$ cat src/rtl/fetch_unit_pkg.sv
// Shared definitions for the fetch unit: entry layouts and the default reset PC.
package fetch_unit_pkg;

  localparam logic [31:0] RESET_PC_DEFAULT = 32'h0000_0000;

  // Entry handed to decode: instruction word plus the context it was fetched with.
  typedef struct packed {
    logic [31:0] inst;
    logic [31:0] pc;
    logic        pred_taken;
    logic [31:0] pred_target;
    logic        epoch;
  } fetch_entry_t;

  // Bookkeeping for a request that has been issued but not yet answered.
  typedef struct packed {
    logic [31:0] pc;
    logic        pred_taken;
    logic [31:0] pred_target;
    logic        epoch;
  } inflight_entry_t;

  function automatic logic [31:0] word_align(input logic [31:0] addr);
    return {addr[31:2], 2'b00};
  endfunction

endpackage

$ cat src/rtl/fetch_unit_fifo.sv
// Small synchronous FIFO with flush, used for both the in-flight and output queues.
module fetch_fifo #(
  parameter int  DEPTH = 2,
  parameter type T     = logic [31:0],
  localparam int PW    = (DEPTH > 1) ? $clog2(DEPTH) : 1,
  localparam int CW    = $clog2(DEPTH + 1)
) (
  input  logic          clk,
  input  logic          rst_n,
  input  logic          flush,
  input  logic          push,
  input  T              push_data,
  input  logic          pop,
  output T              head,
  output logic [CW-1:0] count
);

  T              mem [DEPTH];
  logic [PW-1:0] wr_ptr_reg;
  logic [PW-1:0] rd_ptr_reg;
  logic [CW-1:0] count_reg;
  logic          empty;
  logic          full;
  logic          do_push;
  logic          do_pop;

  // Pointers wrap at DEPTH, which need not be a power of two.
  function automatic logic [PW-1:0] ptr_inc(input logic [PW-1:0] p);
    return (p == PW'(DEPTH - 1)) ? '0 : p + 1'b1;
  endfunction

  assign empty   = (count_reg == '0);
  assign full    = (count_reg == CW'(DEPTH));
  assign do_pop  = pop && !empty;
  assign do_push = push && (!full || do_pop);

  // Pointer and occupancy tracking; flush empties the queue and wins over push/pop.
  always_ff @(posedge clk or negedge rst_n) begin
    if (!rst_n) begin
      wr_ptr_reg <= '0;
      rd_ptr_reg <= '0;
      count_reg  <= '0;
    end else if (flush) begin
      wr_ptr_reg <= '0;
      rd_ptr_reg <= '0;
      count_reg  <= '0;
    end else begin
      if (do_push) wr_ptr_reg <= ptr_inc(wr_ptr_reg);
      if (do_pop)  rd_ptr_reg <= ptr_inc(rd_ptr_reg);
      if (do_push && !do_pop)      count_reg <= count_reg + 1'b1;
      else if (do_pop && !do_push) count_reg <= count_reg - 1'b1;
    end
  end

  // Storage write; contents need no reset because count gates visibility.
  always_ff @(posedge clk) begin
    if (do_push && !flush) mem[wr_ptr_reg] <= push_data;
  end

  assign head  = mem[rd_ptr_reg];
  assign count = count_reg;

endmodule

$ cat src/rtl/fetch_unit.sv
// Instruction fetch front end: PC generation with prediction, credit-limited
// memory requests, epoch-based squash of stale responses, and a decode queue.
module fetch_unit
  import fetch_unit_pkg::*;
#(
  parameter logic [31:0] RESET_PC = RESET_PC_DEFAULT,
  parameter int          DEPTH    = 2
) (
  input  logic        clk,
  input  logic        rst_n,
  input  logic        redirect_valid,
  input  logic [31:0] redirect_pc,
  output logic [31:0] bp_pc,
  input  logic        bp_taken,
  input  logic [31:0] bp_target,
  output logic        imem_req_valid,
  input  logic        imem_req_ready,
  output logic [31:0] imem_req_addr,
  input  logic        imem_resp_valid,
  input  logic [31:0] imem_resp_data,
  output logic [31:0] fetch_inst,
  output logic [31:0] fetch_pc,
  output logic        fetch_valid,
  input  logic        fetch_ready,
  output logic        fetch_epoch,
  output logic        pred_taken,
  output logic [31:0] pred_target
);

  localparam int CW = $clog2(DEPTH + 1);

  logic [31:0]     pc_reg, pc_next;
  logic            epoch_reg;
  logic [CW-1:0]   drop_cnt_reg, drop_cnt_next;

  inflight_entry_t if_push_data, if_head;
  logic [CW-1:0]   if_count;
  fetch_entry_t    of_push_data, of_head, out_entry;
  logic [CW-1:0]   of_count;
  logic            of_push;

  logic            req_fire;
  logic            dequeue;
  logic            resp_drop;
  logic [CW:0]     occupancy;

  // Outstanding requests plus buffered entries, net of this cycle's dequeue, bound new requests.
  assign dequeue        = fetch_valid && fetch_ready;
  assign occupancy      = {1'b0, if_count} + {1'b0, of_count} - {{CW{1'b0}}, dequeue};
  assign imem_req_valid = rst_n && !redirect_valid && (occupancy < (CW + 1)'(DEPTH));
  assign req_fire       = imem_req_valid && imem_req_ready;
  assign imem_req_addr  = word_align(pc_reg);
  assign bp_pc          = pc_reg;

  assign resp_drop    = (drop_cnt_reg != '0);
  assign of_push      = imem_resp_valid && !resp_drop && !redirect_valid;
  assign if_push_data = '{pc: pc_reg, pred_taken: bp_taken, pred_target: bp_target, epoch: epoch_reg};
  assign of_push_data = '{inst: imem_resp_data, pc: if_head.pc, pred_taken: if_head.pred_taken,
                          pred_target: if_head.pred_target, epoch: if_head.epoch};

  fetch_fifo #(.DEPTH(DEPTH), .T(inflight_entry_t)) u_inflight_fifo (
    .clk       (clk),
    .rst_n     (rst_n),
    .flush     (1'b0),
    .push      (req_fire),
    .push_data (if_push_data),
    .pop       (imem_resp_valid),
    .head      (if_head),
    .count     (if_count)
  );

  fetch_fifo #(.DEPTH(DEPTH), .T(fetch_entry_t)) u_out_fifo (
    .clk       (clk),
    .rst_n     (rst_n),
    .flush     (redirect_valid),
    .push      (of_push),
    .push_data (of_push_data),
    .pop       (dequeue),
    .head      (of_head),
    .count     (of_count)
  );

  // Next PC: redirect wins; otherwise advance only when the request is accepted.
  always_comb begin
    pc_next = pc_reg;
    if (redirect_valid)  pc_next = redirect_pc;
    else if (req_fire)   pc_next = bp_taken ? bp_target : pc_reg + 32'd4;
  end

  // Stale-response budget: everything outstanding at a redirect must be thrown away.
  always_comb begin
    drop_cnt_next = drop_cnt_reg;
    if (redirect_valid)
      drop_cnt_next = imem_resp_valid ? if_count - 1'b1 : if_count;
    else if (imem_resp_valid && resp_drop)
      drop_cnt_next = drop_cnt_reg - 1'b1;
  end

  // Architectural fetch state.
  always_ff @(posedge clk or negedge rst_n) begin
    if (!rst_n) begin
      pc_reg       <= RESET_PC;
      epoch_reg    <= 1'b0;
      drop_cnt_reg <= '0;
    end else begin
      pc_reg       <= pc_next;
      drop_cnt_reg <= drop_cnt_next;
      if (redirect_valid) epoch_reg <= ~epoch_reg;
    end
  end

  // Head of the decode queue, forced to zero when nothing is buffered.
  always_comb begin
    out_entry = '0;
    if (of_count != '0) out_entry = of_head;
  end

  assign fetch_valid = (of_count != '0) && !redirect_valid;
  assign fetch_inst  = out_entry.inst;
  assign fetch_pc    = out_entry.pc;
  assign fetch_epoch = out_entry.epoch;
  assign pred_taken  = out_entry.pred_taken;
  assign pred_target = out_entry.pred_target;

  // Memory must never answer a request that was not issued.
  resp_has_request: assert property (@(posedge clk) disable iff (!rst_n)
    imem_resp_valid |-> (if_count != '0));

endmodule

$ cat config.mk
export PLATFORM = asap7
export DESIGN_NAME = fetch_unit
export DESIGN_NICKNAME = d
export VERILOG_FILES = /design/src/rtl/fetch_unit_pkg.sv /design/src/rtl/fetch_unit_fifo.sv /design/src/rtl/fetch_unit.sv
export SDC_FILE = /design/constraint.sdc
export NUM_CORES = 1
export LEC_CHECK = 0
export ABC_AREA = 1
export ABC_CLOCK_PERIOD_IN_PS = 295
export BUFFER_PORTS_ARGS = -buffer_cell BUFx4_ASAP7_75t_R
export CAP_MARGIN = 10
export CORE_MARGIN = 2
export CORE_UTILIZATION = 48
export CORNER = BC
export DETAILED_ROUTE_END_ITERATION = 8
export PLACE_DENSITY = 0.77
export SLEW_MARGIN = 5
export SYNTH_ARGS = -nofsm -noshare
export SYNTH_HDL_FRONTEND = slang
export SYNTH_SLANG_ARGS = --single-unit
export TNS_END_PERCENT = 5
$ cat constraint.sdc
# times in ps, capacitances in fF
create_clock -name clk -period 295 [get_ports clk]
set_clock_uncertainty 10 [all_clocks]
set_input_delay 88.5 -clock clk [delete_from_list [all_inputs] [get_ports clk]]
set_output_delay 88.5 -clock clk [all_outputs]
set_load 5 [all_outputs]
Yosys cells after proc, flatten, opt, wreduce, memory -nomap -nowiden. Memories as Yosys holds them, arrays and structs flattened. Cells that the tools add are included.

Flip-flop bits (word level): 43. RAM bits: 328. Bits of input ports: 103. Output and inout bits: 164. Word-level logic and storage cells: 90. Memories: 2.

Add/sub/neg operators: 12. Magnitude comparators: 1. Eq/ne operators: 2. Multiplexer cells: 24. Bitwise gates (word level): 1. Reductions and logical operators: 39.

Memories: u_out_fifo.mem (depth 2, bits a word 98, rd ports 1, clocked after Yosys merged registers in 0, write ports 1, RTL line fetch_unit_fifo.sv:18) `T mem [DEPTH];`; u_inflight_fifo.mem (depth 2, bits a word 66, rd ports 1, clocked after Yosys merged registers in 0, write ports 1, RTL line fetch_unit_fifo.sv:18).

Operators by type and width (number): $mux 98 (1); $mux 32 (3); $add 32x3->32 const B (1); $logic_and 1x1->1 (17); $mux 2 (8); $reduce_bool 2->1 (7); $mux 1 (12); $logic_not 1->1 (10); $sub 2x1->2 const B (3); $add 1x1->1 const B (4); $add 2x1->2 const B (2); $eq 2x2->1 const B (2); $logic_not 2->1 (2); $add 2x2->3 (1); $lt 3x2->1 const B (1); $reduce_bool 3->1 (1); $sub 3x1->3 (1); $logic_or 1x1->1 (2); $not 1->1 (1).

Longest topological paths before layout. Gate-level depths: netlist (run 1).

Word-level depth: 12. Depth in mapped cells: 14. Depth with buffers taken out: 11.

Modules after synthesis. A second synthesis (run 1) with hierarchy kept.

Cells, all modules: 2299. Area, all modules: 278.507 µm².

By module, submodules not included: fetch_fifo (u_out_fifo) (instances 1, cells an instance 1054, area each 128.173 µm², sequential area each 58.670 µm²); fetch_fifo (u_inflight_fifo) (instances 1, cells an instance 713, area each 88.282 µm², sequential area each 40.008 µm²); fetch_unit (instances 1, cells an instance 532, area each 62.052 µm², sequential area each 13.268 µm²).

Least setup slack after synthesis (run 1). Ideal clock, no wire load.

Path type: input to output. From: input port redirect_valid. To: output port imem_req_valid. Arrival: 220.6 ps. Data required time: 196.5 ps. Setup slack: -24.1 ps. Cell stages on the path: 8. Buffers on the path: 1. Cells stage by stage: BUFx6f -> AOI21x1 -> NAND3x1 -> XOR2x2 -> INVx2 -> OAI21x1 -> NAND2x1 -> INVx1.

Word-level cells in the longest chain between the ends: 6. Elaborated cells on any way between the ends: 7. Classes of those cells: add/sub: 1; order compare: 1; reduce/logical: 5.

Ends and longest elaborated chain: start, declared (RTL line fetch_unit.sv:11) `input logic redirect_valid,`; $logic_not 1->1 (RTL line fetch_unit.sv:118) `assign fetch_valid = (of_count != '0) && !redirect_valid;`; $logic_and 1x1->1 (RTL line fetch_unit.sv:118); named net fetch_valid (RTL line fetch_unit.sv:23) `output logic fetch_valid,`; $logic_and 1x1->1 (RTL line fetch_unit.sv:48) `assign dequeue = fetch_valid && fetch_ready;`; $sub 3x1->3 (RTL line fetch_unit.sv:49) `assign occupancy = {1'b0, if_count} + {1'b0, of_count} - {{CW{1'b0}}, dequeue};`; $lt 3x2->1 (RTL line fetch_unit.sv:50) `assign imem_req_valid = rst_n && !redirect_valid && (occupancy < (CW + 1)'(DEPTH));`; $logic_and 1x1->1 (RTL line fetch_unit.sv:50); end, declared (RTL line fetch_unit.sv:16) `output logic imem_req_valid,`.

The timed path passes the listed nets, and every way through them passes these cells.

Worst setup path after layout (run 1).
From: register u_out_fifo.count_reg[1] (netlist: u_out_fifo.count[1]). To: output port imem_req_valid.

Word-level cells in the longest chain between the ends: 6. Elaborated cells on any way between the ends: 7. Classes of those cells: add/sub: 2; order compare: 1; reduce/logical: 4.

Ends and longest elaborated chain: start, declared (RTL line fetch_unit_fifo.sv:21) `logic [CW-1:0] count_reg;`; start signal, assigned (RTL line fetch_unit_fifo.sv:50) `if (do_push && !do_pop) count_reg <= count_reg + 1'b1;`; start signal, assigned (RTL line fetch_unit_fifo.sv:51) `else if (do_pop && !do_push) count_reg <= count_reg - 1'b1;`; parallel branches: the longest is 3 deep, another holds $add 2x2->3; $sub 3x1->3 (*) (RTL line fetch_unit.sv:49); $lt 3x2->1 (*) (RTL line fetch_unit.sv:50); $logic_and 1x1->1 (*) (RTL line fetch_unit.sv:50).

Mark *: on every way between the ends.

==> results, run 1 <==
- The clock group share of total power is 12.8%.
- Before antenna repair, the detailed router went through 4 iterations.
- For this run, design rule violations remaining after detail routing come to 0.
- Setup violations remaining at the end of the flow were counted as 99.
- The worst setup path is captured at a primary output.
- Max-cap violations in this run came to 0.
- By area, the combinational part of the netlist is dominated by simple AND/OR/NAND/NOR gates.
- The most used standard cell by instance count after synthesis is NAND2x1_ASAP7_75t_R.
- The repair_antennas step left the layout with diodes totalling 0.
- After the last flow step, the layout net total stands at approximately 2.7k.
- The cell area that synthesis handed to floorplanning was 281 um^2.
- For this design the ratio of total power to cell area is roughly 34,000 mW/mm^2.
- The total grt overflow is 0.
- The part of the power in combinational logic is a little over half.
- The share of the synthesized area in the top cell type is 34.1%.
- Once the floorplan was initialized, standard cells occupied 49.0% of the core.
- Setup repair after global routing could not meet its margin everywhere.
- Setup slack on the critical path of the routed design comes to -48.9 ps.
- The register area share after synthesis is between 30% and 40%.
- The placeable core region is 572 um^2.
- The cell family contributing the most delay on the critical path is simple AND/OR/NAND/NOR gates.
- The synthesized area per cell is roughly 0.12 um^2.
- TritonCTS built the clock tree.
- The placement-stage worst setup slack is -30.9 ps.
- The data arrival at the endpoint of the critical path is around 250 ps.
- The final critical path takes up 117% of the cycle.
- The total power is approximately 11,000 uW.
- The share of final-layout standard cells stronger than drive strength 1 is about a quarter.
- The critical path in this run is classified as flop to primary output.
- The worst min-delay path category is primary input to flop.
- The data required time at the worst endpoint is just under 200 ps.
- The synthesized netlist devotes less than 1% of its cell area to XOR and XNOR gates.
- The overall fraction of global-route tracks in use is 9.46%.
- Cells fill roughly 57% of the core in the end.
- The unique cell type count in the Yosys netlist is 34.
- The largest stage delay on the critical path is ~43 ps.
- The fraction of the mapped netlist area in compound gates is about 18%.
- The critical path buffer and inverter count is 4.
- The deepest clock path buffer count is 3.
- The most used flip-flop cell after synthesis is DFFHQNx1_ASAP7_75t_R.
- The final reports fail on setup timing.
- The count of buffers added on input and output ports is around 260.
- The register with the most flip-flops in the final layout is u_out_fifo.mem.
- In this run the number of H-tree levels came out at 1.
- The transition time at the pin with the least slew margin is between 150 and 200 ps.
- Yosys attributes the largest share of cell area to DFFHQNx1_ASAP7_75t_R, NAND2x1_ASAP7_75t_R, AO21x1_ASAP7_75t_R.
- The final number of hold-violating endpoints was 0.
- For this design the total switching power over the nets is about 4200 uW.
- The highest attainable clock frequency is just under 3000 MHz.
- The number of slew-limit violations in the final report came to 0.
- Of the total synthesized cell area, the portion taken by full adders, half adders and majority gates is 0%.
- IR analysis of the VDD net gives a maximum drop of 0.00862 V.
- At the end of routability-driven placement, the weighted congestion stood at 0.567.
- The critical path goes through BUFx3 > INVx2 > AND4x1 > OAI21x1 > NAND2x1 > AOI21x1 > NAND2x1 > INVx2 > BUFx6f.
- The minimum clock period after layout is approximately 340 ps.
- The I/O pin count is 267.
- Summed over all instances, the cell type with the most area after synthesis is DFFHQNx1_ASAP7_75t_R.
- The internal portion of the total power is 6720 uW.
- The post-detailed-route wirelength per cell is roughly 2.3 um.
- The floorplan has 88 rows.
- The floorplan step set the die height to between 20 and 30 um.
- The flop and latch count out of synthesis is 371.
- Clock latency on the worst-skew pair, taken at its later pin, is between 70 and 80 ps.
- The post-route antenna net violation count is 0.
- The routed design has 6.52 mm of wire.
- Entering global routing, the biggest net connects a little over 70 pins.
- Synthesis handed over a netlist of roughly 2.3k instances.
- Compared with the post-synthesis result, the final layout area differs by 16.5%.
- After synthesis, the most frequently instantiated cells are NAND2x1_ASAP7_75t_R, DFFHQNx1_ASAP7_75t_R, INVx1_ASAP7_75t_R, AO21x1_ASAP7_75t_R, NOR2x1_ASAP7_75t_R.
- In this run the tightest slew margin relative to its limit is 51.4%.
- CTS saw roughly 370 sinks.
- The wire length of the first global-routing pass is 9.79 mm.
- The number of warnings printed during yosys synthesis is 1.
- The basic-gate share of the synthesized area counting and, or, nand and nor cells is 30.7%.
- The root cell of the clock tree is BUFx8_ASAP7_75t_R.
- Along the worst path, the maximum fanout reaches 3.
- The number of flip-flops under the largest register name is 196.
- The count of routing violations after the opening detailed-route iteration is roughly 560.
- The worst-path cell with the longest stage delay is DFFASRHQNx1_ASAP7_75t_R.
- The die area is around 790 um^2.
- The run finished, with violations left.
- The number of buffers created by CTS is 20.
- The horizontal extent of the die is ~28 um.
- The vias after detailed routing is 19.6k.
- Including well taps, the total number of placed cells is roughly 2.7k.
- The count of non-filler cells in the finished layout is 2,776.
- The average vias per placed instance is about 7.1.
- The fraction of registers with async set/reset is a little under an eighth.
- The via count of the first global-routing pass is between 15k and 20k.
- For this design the static power due to leakage is 0.213 uW.
- STA classifies the critical path startpoint as a flop.
- Per report_power, the sequential group accounts for a little over a third of the total.
- The placed wire-length estimate is roughly 4.8 mm.
- The post-CTS clock slew at the launch and capture registers of the worst setup and hold paths is about 18 ps.
- The setup total negative slack is -3580 ps.
- Net switching is around 39% of the power.
## power groups by stage
stage	clock network, uW	registers, uW	logic (uW)
CTS	1410	3840	5490
finish	1400	3840	5710
floorplan	0	3850	4160
detailed placement	0	3920	5350
global placement	0	3900	5300
global route	1460	3880	5950
## worst register-to-register path: stages (launching register included)
cell and delay, ps:
DFFASRHQNx1_ASAP7_75t_R 47, BUFx6f_ASAP7_75t_R 18, AOI21x1_ASAP7_75t_R 15, AOI21x1_ASAP7_75t_R 13
OAI21x1_ASAP7_75t_R 16, NAND2x1_ASAP7_75t_R 12, BUFx3_ASAP7_75t_R 15, BUFx3_ASAP7_75t_R 13
AOI21x1_ASAP7_75t_R 14, NOR3x2_ASAP7_75t_R 19, NAND2x2_ASAP7_75t_R 22, BUFx24_ASAP7_75t_R 24
NAND2x1_ASAP7_75t_R 29, NAND2x1_ASAP7_75t_R 10
## per-stage QoR
stage	hold slack [ps]	instance area (um^2)
finish	22.7	327
global route	19.4	327
CTS	18.2	323
floorplan	26.9	283
detailed placement	28.2	313
global placement	28.0	313
## per-layer routing
| metal | vias to the layer above | GRT usage, % | wire, um |
|---|---|---|---|
| M5 | 0 | 2.01 | 212 |
| M7 | - | 0 | 0 |
| M1 | 7705 | - | - |
| M3 | 1122 | 19.4 | 3170 |
| M2 | 10596 | 21.7 | 2420 |
| M4 | 203 | 2.84 | 715 |
| M6 | 0 | 0 | 0 |
## cell usage in the layout (no fill, tap or decap), types with 2 or more instances in the layout
cell type,synthesis,final
BUFx3_ASAP7_75t_R,16,78
INVx3_ASAP7_75t_R,0,2
OR2x2_ASAP7_75t_R,2,2
INVx6_ASAP7_75t_R,0,2
TIEHIx1_ASAP7_75t_R,1,43
INVx2_ASAP7_75t_R,2,14
BUFx12_ASAP7_75t_R,0,2
BUFx4f_ASAP7_75t_R,0,6
BUFx8_ASAP7_75t_R,0,3
BUFx24_ASAP7_75t_R,0,3
AOI21x1_ASAP7_75t_R,40,40
NOR2x1_ASAP7_75t_R,202,201
AOI22x1_ASAP7_75t_R,9,9
NOR3x1_ASAP7_75t_R,2,2
BUFx6f_ASAP7_75t_R,8,95
NAND3x1_ASAP7_75t_R,15,14
AND3x1_ASAP7_75t_R,108,108
BUFx16f_ASAP7_75t_R,0,18
INVx5_ASAP7_75t_R,0,2
XOR2x2_ASAP7_75t_R,11,11
NOR2x2_ASAP7_75t_R,1,2
NAND2x2_ASAP7_75t_R,81,85
BUFx12f_ASAP7_75t_R,5,4
TIELOx1_ASAP7_75t_R,1,2
NAND2x1_ASAP7_75t_R,472,468
INVx1_ASAP7_75t_R,313,302
DFFASRHQNx1_ASAP7_75t_R,43,43
AO21x1_ASAP7_75t_R,286,286
DFFHQNx1_ASAP7_75t_R,328,328
AND2x2_ASAP7_75t_R,25,24
OA211x2_ASAP7_75t_R,100,100
BUFx4_ASAP7_75t_R,0,219
OAI21x1_ASAP7_75t_R,53,53
AO22x1_ASAP7_75t_R,10,10
XNOR2x2_ASAP7_75t_R,4,4
AND4x1_ASAP7_75t_R,4,4
OA21x2_ASAP7_75t_R,3,3
## path summary, 6_finish.rpt
check / start / to / slack [ps] / cells past startpoint
max: u_out_fifo.count[1] / imem_req_valid / -49 / 9
min: imem_resp_data[18] / u_out_fifo.mem[0][84] / 23 / 2
max reg2reg: u_out_fifo.count[0] / u_inflight_fifo.mem[1][34] / 6 / 13
min reg2reg: bp_pc[17] / bp_pc[17] / 28 / 1
max in group asynchronous: rst_n / epoch_reg / 197 / 2
min in group asynchronous: rst_n / u_out_fifo.count[1] / 32 / 2
## layout make-up
cell class                      instances  area (um^2)
Timing Repair Buffer                  400         45.6
Clock inverter                          7        0.642
Tap cell                              176         5.13
Clock buffer                           29         7.46
Fill cell                            2911          245
Tie cell                               45         1.97
Inverter                              315         14.0
Sequential cell                       371          112
Multi-Input combinational cell       1433          140
## cells by family after synthesis
group           after synthesis
simple gates                914
flops                       371
compound gates              504
other cells                   2
buf+inv                     499
xor+xnor                     15
## timing repair
action,in CTS,in global routing
cloned,2,4
resized for setup,40,88
setup endpoints to repair,105,136
pin swaps,8,13
setup buffers,9,7
hold buffers,0,0
(Power assumes the default switching activity.)
==> run 2, diff against run 1 <==
- ABC_CLOCK_PERIOD_IN_PS: 295 -> 390
- PLACE_DENSITY: 0.77 -> 0.75
- clock period: 295 -> 390 ps (I/O delays scaled with it)
==> results, run 2 (synthesis results as in run 1) <==
- The die area is 794 um^2 (unchanged).
- The final wirelength is 6.38 mm (-2.1%).
- The placed wire-length estimate came to 4.64 mm (-3.1%).
- The number of setup violations in the final report came to 0 (-100%).
- Of the available clock period, the critical path in the final layout requires 99.9%.
- The wire length on M3 is 3.15 mm (-0.82%).
- The worst slew margin relative to its limit is 34.0% (-17 points).
- Relative to the synthesized area, the layout overhead comes to 13.1%.
- The cts-stage hold buffer count is 0 (unchanged).
- The average vias per placed instance came to 7.14 (+0.97%).
- The post-detailed-route wirelength per cell came to 2.35 um (+0.12%).
- The data required time at the worst endpoint is 263 ps (+67 ps).
- The initial core utilization was 49.0% (unchanged).
- The cell area after placement is 307 um^2 (-2.0%).
- The count of non-filler cells in the finished layout came to 2,714 (-2.2%).
- The number of buffers created by CTS is 20 (unchanged).
- The root cell of the clock tree is BUFx8_ASAP7_75t_R.
- The via count of the first global-routing pass is 17.9k (-1.0%).
- By startpoint and endpoint, the worst setup path is classified as flop to primary output.
- The register bank with the most flops is u_out_fifo.mem.
- The length of the first detailed-routing pass in iterations came to 4 (unchanged).
- Setup repair after global routing could not meet its margin everywhere.
- The minimum clock period after layout is between 300 and 400 ps.
- The M2 layer wirelength in the final routing is 2.34 mm (-3.2%).
- The category of the worst setup path capture point is a primary output.
- The count of input and output buffers is 264 (unchanged).
- The total power divided by cell area is 25,200 mW/mm^2 (-25%).
- The transition time at the pin with the least slew margin is 211 ps (+55.7 ps).
- The sink count of the clock tree came to 371 (unchanged).
- The horizontal extent of the die was 28.2 um (unchanged).
- The total number of nets in the final design is 2,627 (-2.3%).
- The number of flip-flops under the largest register name is 196 (unchanged).
- The number of levels the H-tree was split into was 1 (unchanged).
- The number of antenna cells inserted is 0 (unchanged).
- The final number of hold-violating endpoints is 0 (unchanged).
- The finished layout cell area was 317 um^2 (-2.9%).
- The placeable core region is 572 um^2 (unchanged).
- The total grt overflow is 0 (unchanged).
- The highest net fanout along the worst path is 46 (+43).
- The highest attainable clock frequency is between 2000 and 3000 MHz.
- The wire length of the first global-routing pass is 9.77 mm (-0.21%).
- The insertion delay of the later-clocked pin in the worst-skew pair is 70 ps (about the same).
- The final weighted congestion in routability-driven placement is 0.579 (+2.0%).
- The overall fraction of global-route tracks in use is 9.42% (-0.042 points).
- The post-CTS clock slew at the launch and capture registers of the worst setup and hold paths is 16 ps (-3 ps).
- The number of cells after detailed placement is 2,663 (-2.0%).
- TritonCTS built the clock tree.
- The M4 routed wirelength is 712 um (-0.42%).
- Leaving out fill and tap cells, the most frequent cells in the layout are NAND2x1_ASAP7_75t_R, DFFHQNx1_ASAP7_75t_R, INVx1_ASAP7_75t_R.
- The vias after detailed routing was 19.4k (-1.3%).
- The total power was 7990 uW (-27%).
- The worst min-delay path category is flop to flop.
- The maximum number of pins on one net before global-route repair came to 100 (+41%).
- The worst IR drop on VDD was 0.00646 V (-25%).
- The count of routing violations after the opening detailed-route iteration is 431 (-23%).
- The leakage power figure was 0.201 uW (-5.8%).
- The max-cap check violation count is 0 (unchanged).
- The deepest clock path buffer count is 3 (unchanged).
- The post-route antenna net violation count was 0 (unchanged).
- The I/O pin count was 267 (unchanged).
- The number of slew-limit violations in the final report was 0 (unchanged).
- The number of rows created at floorplan came to 88 (unchanged).
- The remaining design rule violation count is 0 (unchanged).
- The share of final-layout standard cells stronger than drive strength 1 is 24.0% (-2.2 points).
- The commonest non-fill, non-tap cell in the layout is NAND2x1_ASAP7_75t_R.
- The data arrival at the endpoint of the critical path was 263 ps (+17 ps).
- The height of the die is 28.2 um (unchanged).
- The worst setup path is launched from a flop.
- The run finished with clean final reports.
run 2: cell types whose count changed in the layout (fill, tap and decap cells not counted), moves of 2 or more:
cell | before | now
BUFx6f_ASAP7_75t_R | 95 | 28
INVx3_ASAP7_75t_R | 2 | 7
BUFx4_ASAP7_75t_R | 219 | 264
INVx1_ASAP7_75t_R | 302 | 311
CKINVDCx5p33_ASAP7_75t_R | 0 | 2
BUFx12f_ASAP7_75t_R | 4 | 1
BUFx4f_ASAP7_75t_R | 6 | 0
INVx2_ASAP7_75t_R | 14 | 3
BUFx3_ASAP7_75t_R | 78 | 42
run 2: final timing paths:
kind,startpoint,endpoint,slack (ps),cells after the start
max,u_out_fifo.rd_ptr_reg,fetch_pc[22],0.4,5
min,bp_pc[0],bp_pc[0],29,1
max reg2reg,u_out_fifo.count[0],u_inflight_fifo.mem[1][41],86,12
min reg2reg,bp_pc[0],bp_pc[0],29,1
max in group asynchronous,rst_n,bp_pc[27],266,2
min in group asynchronous,rst_n,u_inflight_fifo.rd_ptr_reg,62,2
run 2: layout make-up:
class,count,area (um^2)
fillers,2935,255
well taps,176,5.13
clock buffers,24,7.04
multi-input cells,1433,140
inverters,315,13.9
flip-flops and latches,371,112
clock inverters,12,1.47
repair buffers,338,36.2
tie cells,45,1.97
run 2: routing by layer:
layer  track usage [%]  part of all wire, %  up-vias
M7                   0                    0        -
M6                   0                    0        0
M5                1.70                  2.8        2
M4                3.21                   11      179
M3                19.6                   49     1071
M2                21.1                   37    10541
M1                   -                    -     7581
run 2: power by group:
part | switching (uW) | internal, uW
registers | 368 | 2530
clock network | 533 | 532
logic | 2230 | 1800
run 2: worst max-delay path: stages (launching register included):
cell                     delay, ps
DFFASRHQNx1_ASAP7_75t_R         43
BUFx6f_ASAP7_75t_R              22
BUFx6f_ASAP7_75t_R              23
NAND2x1_ASAP7_75t_R             25
OA211x2_ASAP7_75t_R             22
BUFx4_ASAP7_75t_R               22
run 2: metrics by stage:
stage | setup TNS, ps | worst slack, ps | util [%] | hold WS (ps)
6_report | 0 | 0.363 | 55.5 | 29.0
5_1_grt | -102 | -10.5 | 55.5 | 30.2
4_1_cts | -4.17 | -4.17 | 55.2 | 29.0
3_5_place_dp | 0 | 2.73 | 53.6 | 28.2
3_3_place_gp | 0 | 5.83 | 53.6 | 27.8
2_1_floorplan | 0 | 13.9 | - | 26.9
run 2: repair_timing:
action,4_1_cts,5_1_grt
setup endpoints to repair,91,28
setup buffers,6,8
pin swaps,0,9
gates resized for setup,0,9
==> run 3, diff against run 2 <==
- ABC_AREA: 1 -> unset
- MAX_ROUTING_LAYER: unset -> M5
==> results, run 3 <==
- The flow ran to the end, and the final reports show no timing, DRC or antenna violations.
- The number of buffers created by CTS is 19 (-5.0%).
- The M4 routed wirelength is 680 um (-4.5%).
- The transition time at the pin with the least slew margin is 199 ps (-12.0 ps).
- The deepest clock path buffer count is 3 (unchanged).
- The number of flip-flops under the largest register name is 196 (unchanged).
- The horizontal extent of the die is 27.1 um (-3.9%).
- The most used standard cell by instance count after synthesis is DFFHQNx1_ASAP7_75t_R.
- The via count of the first global-routing pass came to 15.6k (-13%).
- The number of slew-limit violations in the final report is 0 (unchanged).
- The post-route antenna net violation count was 0 (unchanged).
- The data required time at the worst endpoint was 263 ps (about the same).
- The flop and latch count out of synthesis came to 371 (unchanged).
- The register area share after synthesis is 43.8% (+3.9 points).
- The I/O pin count is 267 (unchanged).
- The length of the first detailed-routing pass in iterations was 4 (unchanged).
- The post-detailed-route wirelength per cell came to 2.43 um (+3.4%).
- The final weighted congestion in routability-driven placement came to 0.630 (+8.9%).
- The cts-stage hold buffer count is 0 (unchanged).
- The die area was 733 um^2 (-7.7%).
- The highest net fanout along the worst path is 59 (+28%).
- TritonCTS built the clock tree.
- The minimum clock period after layout is 388 ps (-1.77 ps).
- The average vias per placed instance came to 7.43 (+4.1%).
- The share of final-layout standard cells stronger than drive strength 1 is 36.2% (+12 points).
- The total power divided by cell area is 22,800 mW/mm^2 (-9.3%).
- Setup repair after global routing left no endpoint under its margin.
- The max-cap check violation count came to 0 (unchanged).
- The post-synthesis instance area is 256 um^2 (-8.9%).
- The M2 layer wirelength in the final routing is 2.16 mm (-7.6%).
- The number of rows created at floorplan is 84 (-4.5%).
- The height of the die was 27.1 um (-3.9%).
- The vias after detailed routing is 17.5k (-9.5%).
- The initial core utilization is 49.0% (about the same).
- The unique cell type count in the Yosys netlist came to 40 (+18%).
- The sink count of the clock tree is 371 (unchanged).
- The final wirelength is 5.74 mm (-10%).
- The register bank with the most flops is u_out_fifo.mem.
- The number of warnings printed during yosys synthesis is 1 (unchanged).
- The number of levels the H-tree was split into is 1 (unchanged).
- The startpoint type of the worst setup path is a flop.
- The cell depth of the worst hold path was 1 (unchanged).
- The total number of nets in the final design came to 2,282 (-13%).
- In the post-synthesis netlist, the biggest area contributors are DFFHQNx1_ASAP7_75t_R, NAND2x1_ASAP7_75t_R, OA21x2_ASAP7_75t_R.
- The category of the worst setup path capture point is a primary output.
- Of all cell types, the one taking the most synthesized area is DFFHQNx1_ASAP7_75t_R.
- The highest attainable clock frequency is 2580 MHz (+0.46%).
- The startpoint identified for the worst register-to-register timing path is bp_pc[2].
- The synthesized area per cell is 0.128 um^2 (+5.0%).
- The leakage power figure came to 0.184 uW (-8.3%).
- The wire length on M3 was 2.69 mm (-14%).
- The final number of hold-violating endpoints is 0 (unchanged).
- In the layout the commonest cells are DFFHQNx1_ASAP7_75t_R, NAND2x1_ASAP7_75t_R, BUFx4_ASAP7_75t_R.
- The insertion delay of the later-clocked pin in the worst-skew pair is 72 ps (+2 ps).
- The tree is rooted in a BUFx8_ASAP7_75t_R.
- The path with the worst hold slack has its endpoint at u_inflight_fifo.mem[0][0].
- By count the netlist is led by DFFHQNx1_ASAP7_75t_R, NAND2x1_ASAP7_75t_R, OA21x2_ASAP7_75t_R, INVx1_ASAP7_75t_R, AO21x1_ASAP7_75t_R.
- The share of the clock period used by the worst path after layout is 99.5% (-0.45 points).
- The layout filler cell count is 2,625 (-11%).
- The placeable core region is 522 um^2 (-8.8%).
- The number of antenna cells inserted is 0 (unchanged).
- The overall fraction of global-route tracks in use is 11.8% (+2.4 points).
- The launch instance of the worst min-delay path is u_inflight_fifo.mem[0][0].
- The count of input and output buffers is 264 (unchanged).
- The post-CTS clock slew at the launch and capture registers of the worst setup and hold paths is 16 ps (about the same).
- The tightest min-delay check is of the flop to flop type.
- The final standard cell utilization of the core is 55.4% (about the same).
- The total grt overflow is 0 (unchanged).
- The worst IR drop on VDD is 0.00884 V (+37%).
- The wire length of the first global-routing pass is 8.65 mm (-11%).
- The most used flip-flop cell after synthesis is DFFHQNx1_ASAP7_75t_R.
- The fraction of registers with async set/reset is 11.6% (unchanged).
- The worst register-to-register path ends at bp_pc[24].
- The maximum number of pins on one net before global-route repair is 80 (-20%).
- The placed wire-length estimate was 4.25 mm (-8.3%).
- The register-to-register path setup slack is 94 ps (+8 ps).
- The category of the critical setup timing path is flop to primary output.
- The area growth from synthesis to final layout was 13.2% (about the same).
- The worst slew margin relative to its limit is 37.8% (+3.8 points).
- The share of the synthesized area in the top cell type came to 37.4% (+3.3 points).
- The remaining design rule violation count is 0 (unchanged).
- The number of setup violations in the final report is 0 (unchanged).
- The highest signal layer in the routed design is M5.
- The count of routing violations after the opening detailed-route iteration is 357 (-17%).
- The depth of the worst register-to-register path is 5 (-7).
- The commonest non-fill, non-tap cell in the layout is DFFHQNx1_ASAP7_75t_R.
- The data arrival at the endpoint of the critical path is 261 ps (-2 ps).
- The setup total negative slack is 0 ps (unchanged).
- The count of mapped cells out of synthesis is 1,999 (-13%).
[run 3: final cells by class]
cell class / count / area [um^2] / share of cell area [%]
tie: 45 / 1.97 / 0.681
inverter: 208 / 9.10 / 3.15
timing repair buffer: 303 / 32.2 / 11.1
sequential: 371 / 112 / 38.7
clock buffer: 31 / 8.08 / 2.79
clock inverter: 3 / 0.321 / 0.111
multi-input combinational: 1231 / 121 / 41.7
tap: 168 / 4.90 / 1.69
[run 3: metal layers]
layer | vias up | global-route usage (%)
M7 | - | -
M5 | 0 | 2.05
M1 | 6817 | -
M6 | 0 | -
M3 | 1047 | 18.1
M4 | 163 | 3.34
M2 | 9508 | 20.7
[run 3: kinds of logic after synthesis]
logic type / count (synthesis) / synth area share (%)
AO/OA/AOI/OAI: 631 / 26.0
flip-flops: 371 / 43.8
AND/OR/NAND/NOR: 589 / 20.4
other: 2 / 0.0342
XOR/XNOR: 11 / 0.690
buffers and inverters: 395 / 9.05
[run 3: worst max-delay path by stage]
stage,to,slack (ps),startpoint
3_5_place_dp,u_out_fifo.mem[1][62],38,imem_resp_valid
6_report,fetch_inst[5],2,u_out_fifo.rd_ptr_reg
5_1_grt,fetch_pc[22],2,u_out_fifo.rd_ptr_reg
3_3_place_gp,u_out_fifo.mem[1][62],37,imem_resp_valid
4_1_cts,fetch_pc[25],9,u_out_fifo.rd_ptr_reg
2_1_floorplan,imem_req_valid,32,redirect_valid
[run 3: worst max-delay path, cell delays in order, from the launching register on]
cell and delay, ps:
DFFASRHQNx1_ASAP7_75t_R 47, BUFx6f_ASAP7_75t_R 19, BUFx10_ASAP7_75t_R 27, NAND2x1_ASAP7_75t_R 22, OA211x2_ASAP7_75t_R 22, BUFx4_ASAP7_75t_R 22
[run 3: what timing repair did]
action                                  4_1_cts  5_1_grt
gates cloned                                  0        0
endpoints found under the setup margin       56       30
setup buffers                                 1        1
pin swaps                                     0        1
gates resized for setup                       0        2
[run 3: through the flow]
step	cell area (um^2)	hold WS (ps)	cells	worst slack (ps)	total power, uW
floorplan	257	25.5	2042	32.1	5190
global placement	281	26.5	2324	36.5	5530
detailed placement	281	26.6	2324	37.7	5570
CTS	289	26.8	2359	8.78	6620
global route	289	28.2	2360	1.88	6810
finish	289	26.6	2360	2.13	6610
[run 3: power breakdown]
group / switching (uW) / leakage [uW] / internal [uW] / total, uW
clock network: 497 / 0.00821 / 588 / 1080
registers: 497 / 0.0529 / 2610 / 3110
logic: 1110 / 0.123 / 1300 / 2410
